==> src/rtl/tick_period_meter_pkg.sv <==
// timing_pkg: shared state encoding and default parameters for the tick period meter.
package timing_pkg;
    typedef enum logic [1:0] {IDLE, WAIT_FIRST, MEASURE, TIMEOUT} tpm_state_t;
    localparam int TPM_CNT_W  = 8;
    localparam int TPM_TOL    = 0;
    localparam int TPM_LOCK_N = 3;
endpackage

==> src/rtl/tick_period_meter_compare.sv <==
// period_compare: flags two periods as matching when they differ by at most TOL cycles.
module period_compare #(
    parameter int W   = 8,
    parameter int TOL = 0
) (
    input  logic [W-1:0] a,
    input  logic [W-1:0] b,
    output logic         match
);
    logic [W:0] diff;
    logic [W:0] mag;
    // One extra bit keeps the sign, so the magnitude never wraps.
    assign diff  = {1'b0, a} - {1'b0, b};
    assign mag   = diff[W] ? (~diff + 1'b1) : diff;
    assign match = 32'(mag) <= 32'(TOL);
endmodule

==> src/rtl/tick_period_meter.sv <==
// tick_period_meter: measures cycles between tick pulses, reports them with a strobe,
// and tracks lock on a stable rhythm and timeout when ticks stop.
module tick_period_meter
    import timing_pkg::*;
#(
    parameter int CNT_W  = TPM_CNT_W,
    parameter int TOL    = TPM_TOL,
    parameter int LOCK_N = TPM_LOCK_N
) (
    input  logic             clk,
    input  logic             rst,
    input  logic             enable,
    input  logic             tick_in,
    output logic [CNT_W-1:0] period_out,
    output logic             period_valid,
    output logic             locked,
    output logic             timeout
);
    localparam logic [CNT_W-1:0] MAX     = '1;
    localparam logic [CNT_W-1:0] CNT_ONE = CNT_W'(1);
    localparam logic [3:0]       LOCK_V  = 4'(LOCK_N);

    tpm_state_t       state_q, state_d;
    logic [CNT_W-1:0] cnt_q, cnt_d;
    logic [CNT_W-1:0] period_q, period_d;
    logic [CNT_W-1:0] prev_q, prev_d;
    logic [3:0]       match_q, match_d;
    logic             valid_q, valid_d;
    logic             locked_q, locked_d;
    logic             timeout_q, timeout_d;
    logic             have_prev_q, have_prev_d;
    logic             same;
    logic [3:0]       match_upd;

    period_compare #(.W(CNT_W), .TOL(TOL)) u_cmp (
        .a     (cnt_q),
        .b     (prev_q),
        .match (same)
    );

    assign match_upd = !same ? 4'd0 : (match_q == LOCK_V) ? LOCK_V : match_q + 4'd1;

    always_comb begin
        state_d     = state_q;
        cnt_d       = cnt_q;
        period_d    = period_q;
        prev_d      = prev_q;
        match_d     = match_q;
        valid_d     = 1'b0;
        locked_d    = locked_q;
        timeout_d   = timeout_q;
        have_prev_d = have_prev_q;
        if (!enable) begin
            state_d     = IDLE;
            cnt_d       = '0;
            match_d     = '0;
            locked_d    = 1'b0;
            timeout_d   = 1'b0;
            have_prev_d = 1'b0;
        end else begin
            case (state_q)
                IDLE: state_d = WAIT_FIRST;
                // A tick here only arms the counter; there is no earlier tick to measure from.
                WAIT_FIRST, TIMEOUT: begin
                    have_prev_d = 1'b0;
                    if (tick_in) begin
                        state_d   = MEASURE;
                        cnt_d     = CNT_ONE;
                        timeout_d = 1'b0;
                    end
                end
                MEASURE: begin
                    if (tick_in) begin
                        period_d    = cnt_q;
                        valid_d     = 1'b1;
                        cnt_d       = CNT_ONE;
                        prev_d      = cnt_q;
                        have_prev_d = 1'b1;
                        if (have_prev_q) begin
                            match_d  = match_upd;
                            locked_d = match_upd == LOCK_V;
                        end
                    end else if (cnt_q == MAX) begin
                        state_d   = TIMEOUT;
                        timeout_d = 1'b1;
                        locked_d  = 1'b0;
                        match_d   = '0;
                    end else begin
                        cnt_d = cnt_q + CNT_ONE;
                    end
                end
                default: state_d = IDLE;
            endcase
        end
    end

    always_ff @(posedge clk) begin
        if (rst) begin
            state_q     <= IDLE;
            cnt_q       <= '0;
            period_q    <= '0;
            prev_q      <= '0;
            match_q     <= '0;
            valid_q     <= 1'b0;
            locked_q    <= 1'b0;
            timeout_q   <= 1'b0;
            have_prev_q <= 1'b0;
        end else begin
            state_q     <= state_d;
            cnt_q       <= cnt_d;
            period_q    <= period_d;
            prev_q      <= prev_d;
            match_q     <= match_d;
            valid_q     <= valid_d;
            locked_q    <= locked_d;
            timeout_q   <= timeout_d;
            have_prev_q <= have_prev_d;
        end
    end

    assign period_out   = period_q;
    assign period_valid = valid_q;
    assign locked       = locked_q;
    assign timeout      = timeout_q;
endmodule

==> config.mk <==
export PLATFORM = ihp-sg13g2
export DESIGN_NAME = tick_period_meter
export DESIGN_NICKNAME = d
export VERILOG_FILES = /design/src/rtl/tick_period_meter_pkg.sv /design/src/rtl/tick_period_meter_compare.sv /design/src/rtl/tick_period_meter.sv
export SDC_FILE = /design/constraint.sdc
export NUM_CORES = 1
export LEC_CHECK = 0
export BUFFER_PORTS_ARGS = -buffer_cell sg13g2_buf_2
export CAP_MARGIN = 20
export CORE_MARGIN = 20
export CORE_UTILIZATION = 40
export DETAILED_ROUTE_END_ITERATION = 8
export PLACE_DENSITY = 0.6
export SYNTH_ARGS = -nofsm -noshare
export SYNTH_HDL_FRONTEND = slang
export SYNTH_SLANG_ARGS = --single-unit
export TNS_END_PERCENT = 10
==> constraint.sdc <==
create_clock -name clk -period 1.28 [get_ports clk]
set_clock_uncertainty 0.1 [all_clocks]
set_input_delay 0.256 -clock clk [delete_from_list [all_inputs] [get_ports clk]]
set_output_delay 0.256 -clock clk [all_outputs]
set_load 0.02 [all_outputs]
== Word level (Yosys, flattened, before mapping) ==
Index checks and enable logic that the tools add are counted.

* Muxes and demuxes: 24
* Magnitude comparators: 1
* Reduce and logical (&&, ||, !) cells: 12
* Bitwise logic cells: 3
* Add/sub/neg operators: 4
* Equality and inequality tests: 12

{| class="wikitable"
|+ Operator list
! cell !! count
|-
| two-way mux 8 bit || 3
|-
| two-way mux 4 bit || 5
|-
| one-hot mux 8 bit (2 select lines) || 1
|-
| AND reduction 3 bit || 4
|-
| adder 9 x 1 -> 9 bit, second input constant || 1
|-
| <= comparator 9 x 1 -> 1 bit, second input constant || 1
|-
| two-way mux 9 bit || 1
|-
| NOT 9 bit || 1
|-
| subtractor 8 x 8 -> 9 bit || 1
|-
| adder 8 x 1 -> 8 bit, second input constant || 1
|-
| equality test 4 x 2 -> 1 bit, second input constant || 2
|-
| equality test 8 bit, second input constant || 1
|-
| two-way mux 1 bit || 8
|-
| != test 2 bit, second input constant || 4
|-
| two-way mux 2 bit || 3
|-
| one-hot mux 2 bit (3 select lines) || 1
|-
| adder 4 x 1 -> 4 bit, second input constant || 1
|-
| equality test 2 bit, second input constant || 2
|-
| one-hot mux 1 bit (2 select lines) || 2
|-
| AND reduction 4 bit || 1
|-
| nonzero test 2 bit || 2
|-
| OR reduction 2 bit || 2
|-
| != test 3 bit, second input constant || 1
|-
| OR reduction 3 bit || 1
|-
| 5 further kinds || 6
|}

* Output and inout bits: 11
* Register bits after elaboration: 26
* Input port bits: 4
* Word-level logic and storage cells: 64

== Longest topological paths before layout ==
Gate-level depths: netlist of the first run.

* Depth after elaboration: 9
* Depth in mapped cells: 6
* Depth with buffers taken out: 5

== Cells and area by module ==
From an unflattened synthesis of the first run, not the netlist that was laid out.

* Cell total of the unflattened synthesis: 159
* Area, all modules: 2551.0 um2

{| class="wikitable"
|+ By module, submodules not included
! module !! area an instance (um2) !! cells an instance !! sequential area each (um2) !! times used
|-
| tick_period_meter || 2405.9 || 148 || 1273.7 || 1
|-
| period_compare || 145.2 || 11 || 0.0 || 1
|}

== Worst setup path before layout of the first run ==
OpenSTA, ideal clock, no wires.

* Path kind: register -> register
* Start: register cnt_q[0]
* End: register match_q[3]
* Cell stages (with the launch flop): 7
* Path buffers: 1
* Data arrival time: 1.027 ns
* Setup time: 0.126 ns
* Clock period less this slack: 1.254 ns
* Required time: 1.054 ns
* Setup slack: 0.026 ns
* Cell sequence: dfrbpq_1 > buf_8 > and3_2 > nand4_1 > o21ai_1 > nand4_1 > a21oi_1

* Word-level cells in the longest chain between the ends: 8
* Elaborated cells on any way between the ends: 11
* Classes of those cells: add/sub: 2; order compare: 1; eq/ne: 1; mux: 4; bitwise: 1; reduce/logical: 2

{| class="wikitable"
|+ RTL lines
! item !! line !! source
|-
| from (decl) || tick_period_meter.sv:24 || <nowiki>logic [CNT_W-1:0] cnt_q, cnt_d;</nowiki>
|-
| from (signal assigned) || tick_period_meter.sv:110 || <nowiki>cnt_q <= cnt_d;</nowiki>
|-
| subtractor 8 x 8 -> 9 bit || tick_period_meter_compare.sv:13 || <nowiki>assign diff = {1'b0, a} - {1'b0, b};</nowiki>
|-
| NOT 9 bit || tick_period_meter_compare.sv:14 || <nowiki>assign mag = diff[W] ? (~diff + 1'b1) : diff;</nowiki>
|-
| adder 9 x 1 -> 9 bit || tick_period_meter_compare.sv:14 ||
|-
| two-way mux 9 bit || tick_period_meter_compare.sv:14 ||
|-
| <= comparator 9 x 1 -> 1 bit || tick_period_meter_compare.sv:15 || <nowiki>assign match = 32'(mag) <= 32'(TOL);</nowiki>
|-
| two-way mux 4 bit || tick_period_meter.sv:41 || <nowiki>assign match_upd = !same ? 4'd0 : (match_q == LOCK_V) ? LOCK_V : match_q + 4'd1;</nowiki>
|-
| two-way mux 4 bit || tick_period_meter.sv:79 || <nowiki>if (have_prev_q) begin</nowiki>
|-
| two-way mux 4 bit || tick_period_meter.sv:73 || <nowiki>if (tick_in) begin</nowiki>
|-
| to (signal assigned) || tick_period_meter.sv:113 || <nowiki>match_q <= match_d;</nowiki>
|-
| to (decl) || tick_period_meter.sv:27 || <nowiki>logic [3:0] match_q, match_d;</nowiki>
|}

Parallel ways exist; a longest one is shown, timed or not. The select of a mux whose other input is x is not followed.
A chain may end at the register's enable or synchronous reset.

== Worst setup path after layout of the first run ==
* Start: register cnt_q[7]
* End: register match_q[2]

Same word-level chain as after synthesis.

==> impl_metrics.env, run 1 <==
export IMPL_ys_seq_elements=26
export IMPL_clkTransAtPathRegs_ps=50
export IMPL_port_buffers=14
export IMPL_dieArea_um2=14540
export IMPL_synth_common_cells="26 x dfrbpq_1, 15 x a21oi_1, 13 x o21ai_1"
export IMPL_final_core_util=0.5290
export IMPL_drt_pass1_iterations=4
export IMPL_routedWlPerCell_um=18.45
export IMPL_fin_crit_ps=1228
export IMPL_drt_iter0_drc=41
export IMPL_synthToLayoutAreaGrowth_pct=23.48
export IMPL_synth_ff_type="dfrbpq_1"
export IMPL_die_w_um=120.6
export IMPL_wl_um=4336
export IMPL_syn_inst=163
export IMPL_cpPeakStageDelay_ps=240
export IMPL_h_tree_depth=2
export IMPL_hold_violations=0
export IMPL_viasPerCell=5.255
export IMPL_grt_usage=0.04480
export IMPL_cap_violations=0
export IMPL_syn_area_per_cell_um2=15.93
export IMPL_drv_fanout=0
export IMPL_startpoint="cnt_q[7]"
export IMPL_cts_inserted_buffers=5
export IMPL_cts_tree="done"
export IMPL_crit_top_cell="nand4_1"
export IMPL_worst_path_max_delay_cell="dfrbpq_1"
export IMPL_drc=0
export IMPL_min_path_cells=2
export IMPL_num_rows=20
export IMPL_start_util=0.4284
export IMPL_syn_area_um2=2596
export IMPL_dp_hpwl_um=3501
export IMPL_max_freq_mhz=814.7
export IMPL_synth_comb_area_leader="simple AND/OR/NAND/NOR gates"
export IMPL_drive_gt1_frac=0.1447
export IMPL_end_kind="register"
export IMPL_crit_family="simple AND/OR/NAND/NOR gates"
export IMPL_yosys_cell_types_count=23
export IMPL_rr_worst_depth=6
export IMPL_nWellTaps=0
export IMPL_yosysSeqAreaShare=0.4906
export IMPL_cp_data_required_time_ps=1260
export IMPL_hold_buffers=0
export IMPL_crit_buf_inv=1
export IMPL_clkSinkCount=26
export IMPL_synthMuxAreaShare=0.05591
export IMPL_cp_endpoint="match_q[2]"
export IMPL_crit_arrival_ps=1200
export IMPL_final_max_slew_viol_count=0
export IMPL_grt_antenna_before_repair=0
export IMPL_yosysWarnings=1
export IMPL_cp_cell_sequence="xnor2_1, nand4_1, buf_1, nor3_2, nand4_1, a21oi_1"
export IMPL_rsz0062_at_grt="yes"
export IMPL_path_class="register to register"
export IMPL_yosysMostFrequentCell="dfrbpq_1"
export IMPL_worst_path_stages=6
export IMPL_r2r_start="cnt_q[7]"
export IMPL_yosysTopAreaCellShare=0.4906
export IMPL_hp_class="input port to register"
export IMPL_vdd_drop_max_uv=2601
export IMPL_fin_nets=239
export IMPL_power_leakage_nw=187.7
export IMPL_start_kind="register"
export IMPL_status="finished clean"
export IMPL_finalSetupViolations=0
export IMPL_core_area_um2=6060
export IMPL_fillers=361
export IMPL_reg2reg_to="match_q[2]"
export IMPL_grt_pass1_wl_um=7135
export IMPL_cts_root_buf="buf_4"
export IMPL_die_h_um=120.6
export IMPL_r2r_setup_slack_ps=50
export IMPL_dp_cells=220
export IMPL_synth_xor_area_frac=0.04473
export IMPL_tns_ps=0
export IMPL_holdWs_ps=94.80
export IMPL_grt_ovfl_total=0
export IMPL_clockBufferDepth=2
export IMPL_synthSimpleGateAreaFrac=0.2369
export IMPL_ios=15
export IMPL_power_density_nw_per_um2=459.7
export IMPL_layoutNonFillerInstCount=235
export IMPL_synth_compound_area_frac=0.1229
export IMPL_cp_max_fo=5
export IMPL_clk_latency_ps=200
export IMPL_synthTopCellsByArea="dfrbpq_1 49%, mux2_1 5.6%, a21oi_1 5.2%"
export IMPL_slew_headroom=0.9104
export IMPL_vias=1235
export IMPL_worst_pin_slew_ps=224.6
export IMPL_gp_congestion=0.4531
export IMPL_grt_pass1_vias=1288
export IMPL_antenna_left=0
export IMPL_antenna_cells=0
export IMPL_fin_crit_sh=0.9590
export IMPL_synth_area_leader_cell="dfrbpq_1"
export IMPL_grt_max_degree=9
-- power breakdown --
group	internal (W)	total [W]	switching, W
combinational	0.0000172	0.0000526	0.0000354
sequential	0.00110	0.00110	0.00000115
clock	0.000149	0.000320	0.000171
-- registers in the layout, summed over array words and instances (netlist names) --
name	count
cnt_q	8
prev_q	8
match_q	4
state_q	2
have_prev_q	1
locked	1
period_valid	1
timeout	1
-- layer usage --
| layer | GRT usage | wire [um] |
|---|---|---|
| Metal2 | 0.1190 | 2457 |
| Metal3 | 0.06680 | 1800 |
| Metal4 | 0 | 78 |
| Metal5 | 0 | 0 |
-- cell type report --
class                   count  area (um^2)  share of cell area
repair buffers             45        359.3              0.1121
clock buffers               5        72.58             0.02264
inverters                  12        65.32             0.02037
tie cells                  26        188.7             0.05886
clock inverters             2        10.89            0.003396
multi-input cells         119         1227              0.3826
flip-flops and latches     26         1283              0.4001
-- worst min-delay path by stage --
stage | startpoint | to | slack, ps
floorplan | have_prev_q | have_prev_q | 160
global placement | have_prev_q | have_prev_q | 180
detailed placement | have_prev_q | have_prev_q | 180
CTS | rst | prev_q[1] | 90
global route | rst | prev_q[1] | 90
finish | rst | prev_q[1] | 90
-- repair_timing --
| item | CTS | global route |
|---|---|---|
| setup buffers | 2 | 6 |
| pin swaps | 1 | 11 |
| endpoints found under the setup margin | 5 | 16 |
| resized for setup | 1 | 12 |
-- cells in the final DEF, fill, tap and decap left out, types with 11 or more instances in the layout --
| cell type | synthesis | final |
|---|---|---|
| dfrbpq_1 | 26 | 21 |
| nand2_1 | 12 | 11 |
| inv_1 | 12 | 14 |
| a21oi_1 | 15 | 14 |
| nor2_1 | 11 | 11 |
| buf_2 | 1 | 18 |
| buf_1 | 3 | 27 |
| tiehi | 1 | 26 |
| nor2b_1 | 12 | 11 |
| o21ai_1 | 13 | 13 |
-- per-stage QoR --
stage | power [W] | worst slack [ps] | instance area, um^2
2_1_floorplan | 0.001150 | 26.38 | 2778
3_3_place_gp | 0.001164 | 5.124 | 3019
3_5_place_dp | 0.001164 | -62.50 | 3019
4_1_cts | 0.001484 | 4.686 | 3124
5_1_grt | 0.001527 | -38.37 | 3206
6_report | 0.001474 | 52.49 | 3206
-- cells by family (layout without fill, tap and decap cells) --
group / Yosys count / after routing
other cells: 1 / 26
buf+inv: 17 / 64
flops: 26 / 26
mux: 8 / 8
simple gates: 69 / 69
compound gates: 34 / 34
xor+xnor: 8 / 8
Note: power is estimated with default switching activity, not from simulation.
==> inputs of run 2 (changes only) <==
==> constraint.sdc (replaced) <==
create_clock -name clk -period 1.28 [get_ports clk]
set_clock_uncertainty 0.1 [all_clocks]
set_input_delay 0.064 -clock clk [delete_from_list [all_inputs] [get_ports clk]]
set_output_delay 0.064 -clock clk [all_outputs]
set_load 0.02 [all_outputs]
==> run 2 against run 1 <==
- worst hold slack better by 6.1 ps
- critical path depth is 1 higher
- cell area is 0.17% higher
- die area stayed put
- setup slack better by 1.2 ps
- highest routed layer unchanged
==> impl_metrics.env, run 2 (synthesis gave the netlist of run 1 again) <==
export IMPL_status="finished clean"
export IMPL_die_h_um=120.6
export IMPL_r2r_start="cnt_q[0]"
export IMPL_place_area_um2=3034
export IMPL_power_leakage_nw=188.1
export IMPL_min_from="tick_in"
export IMPL_die_w_um=120.6
export IMPL_final_max_slew_viol_count=0
export IMPL_grt_max_degree=9
export IMPL_power_density_nw_per_um2=460.1
export IMPL_start_kind="register"
export IMPL_worst_pin_slew_ps=236.1
export IMPL_cts_inserted_buffers=5
export IMPL_synthToLayoutAreaGrowth_pct=23.69
export IMPL_metal3_usage=0.06781
export IMPL_finalWorstSetupSlack_ps=53.73
export IMPL_drc=0
export IMPL_gr_max_usage_layer="Metal2"
export IMPL_clkSinkCount=26
export IMPL_cts_root_buf="buf_4"
export IMPL_start_util=0.4284
export IMPL_cap_violations=0
export IMPL_max_freq_mhz=815.5
export IMPL_ios=15
export IMPL_viasPerCell=5.386
export IMPL_port_buffers=14
export IMPL_gp_congestion=0.4531
export IMPL_cp_data_required_time_ps=1250
export IMPL_grt_pass1_vias=1221
export IMPL_vias=1255
export IMPL_core_area_um2=6060
export IMPL_drive_gt1_frac=0.1330
export IMPL_drt_pass1_iterations=4
export IMPL_r2r_setup_slack_ps=50
export IMPL_clkTransAtPathRegs_ps=50
export IMPL_dieArea_um2=14540
export IMPL_fillers=355
export IMPL_tns_ps=0
export IMPL_num_rows=20
export IMPL_antenna_cells=0
export IMPL_fin_crit_sh=0.9580
export IMPL_wl_um=4359
export IMPL_rr_worst_depth=7
export IMPL_holdWs_ps=100.9
export IMPL_dp_hpwl_um=3485
export IMPL_layout_common_cells="26 x tiehi, 23 x dfrbpq_1, 22 x buf_1, 16 x buf_2, 15 x a21oi_1"
export IMPL_path_class="register to register"
export IMPL_antenna_left=0
export IMPL_fin_nets=237
export IMPL_grt_pass1_wl_um=7070
export IMPL_vdd_drop_max_uv=5029
export IMPL_grtUsagemetal4=0
export IMPL_finalSetupViolations=0
export IMPL_reg2reg_to="locked"
export IMPL_drt_iter0_drc=59
export IMPL_drv_fanout=0
export IMPL_h_tree_depth=2
export IMPL_routedWlPerCell_um=18.71
export IMPL_grt_antenna_before_repair=0
export IMPL_grt_ovfl_total=0
export IMPL_gr_usage_metal2=0.1167
export IMPL_min_path_cells=5
export IMPL_clockBufferDepth=2
export IMPL_hp_class="input port to register"
export IMPL_crit_arrival_ps=1200
export IMPL_end_kind="register"
export IMPL_stdcell_area_um2=3211
export IMPL_slew_headroom=0.9058
export IMPL_dp_slack_ps=-14.21
export IMPL_nWellTaps=0
export IMPL_cts_tree="done"
export IMPL_final_common_cell="tiehi"
export IMPL_cp_max_fo=3
export IMPL_fin_crit_ps=1226
export IMPL_grt_usage=0.04458
export IMPL_hold_violations=0
export IMPL_clk_latency_ps=200
export IMPL_reg_largest_list="cnt_q: 8 flops, prev_q: 8 flops, match_q: 4 flops"
export IMPL_min_to="locked"
## run 2: layout make-up
cell class,count,area [um^2],share of cell area
tie cells,26,188.7,0.05876
inverters,12,65.32,0.02034
clock buffers,5,72.58,0.02260
repair buffers,43,388.3,0.1209
clock inverters,2,10.89,0.003390
flip-flops and latches,26,1279,0.3983
multi-input cells,119,1207,0.3757
## run 2: what timing repair did
action                                  in CTS  in global routing
hold buffers                                 1                  0
endpoints found under the setup margin       4                 12
gates resized for setup                      1                  6
setup buffers                                1                  3
pin swaps                                    1                 11
hold endpoints to repair                     1                  0
## run 2: power breakdown
part	internal, W	total [W]	switching (W)
registers	0.00110	0.00110	0.00000112
clock network	0.000149	0.000323	0.000174
logic	0.0000189	0.0000546	0.0000357
## run 2: critical path, cell delays in order (launching register included)
cell and delay (ps):
dfrbpq_2 200, buf_1 90, xnor2_1 100, nand3_1 150, buf_2 130, nor4_1 150
nand2_1 90, a21oi_1 90
## run 2: how the worst max path moves through the flow
stage	from	end	slack, ps
floorplan	cnt_q[0]	match_q[3]	30
global placement	cnt_q[2]	cnt_q[6]	20
detailed placement	cnt_q[1]	match_q[2]	-10
CTS	cnt_q[4]	cnt_q[1]	1
global route	cnt_q[0]	match_q[3]	-10
finish	cnt_q[0]	locked	50
## run 2: stage by stage
step	utilization	instances	power [W]
after floorplan	-	188	0.001150
after global placement	0.5006	221	0.001163
after detailed placement	0.5006	221	0.001164
after CTS	0.5198	230	0.001489
after global routing	0.5299	233	0.001527
final	0.5299	233	0.001478
## run 2: per-layer routing
| metal | routed length [um] | share of wire |
|---|---|---|
| Metal5 | 0 | 0 |
| Metal4 | 50 | 0.011 |
| Metal3 | 1900 | 0.44 |
| Metal2 | 2408 | 0.55 |
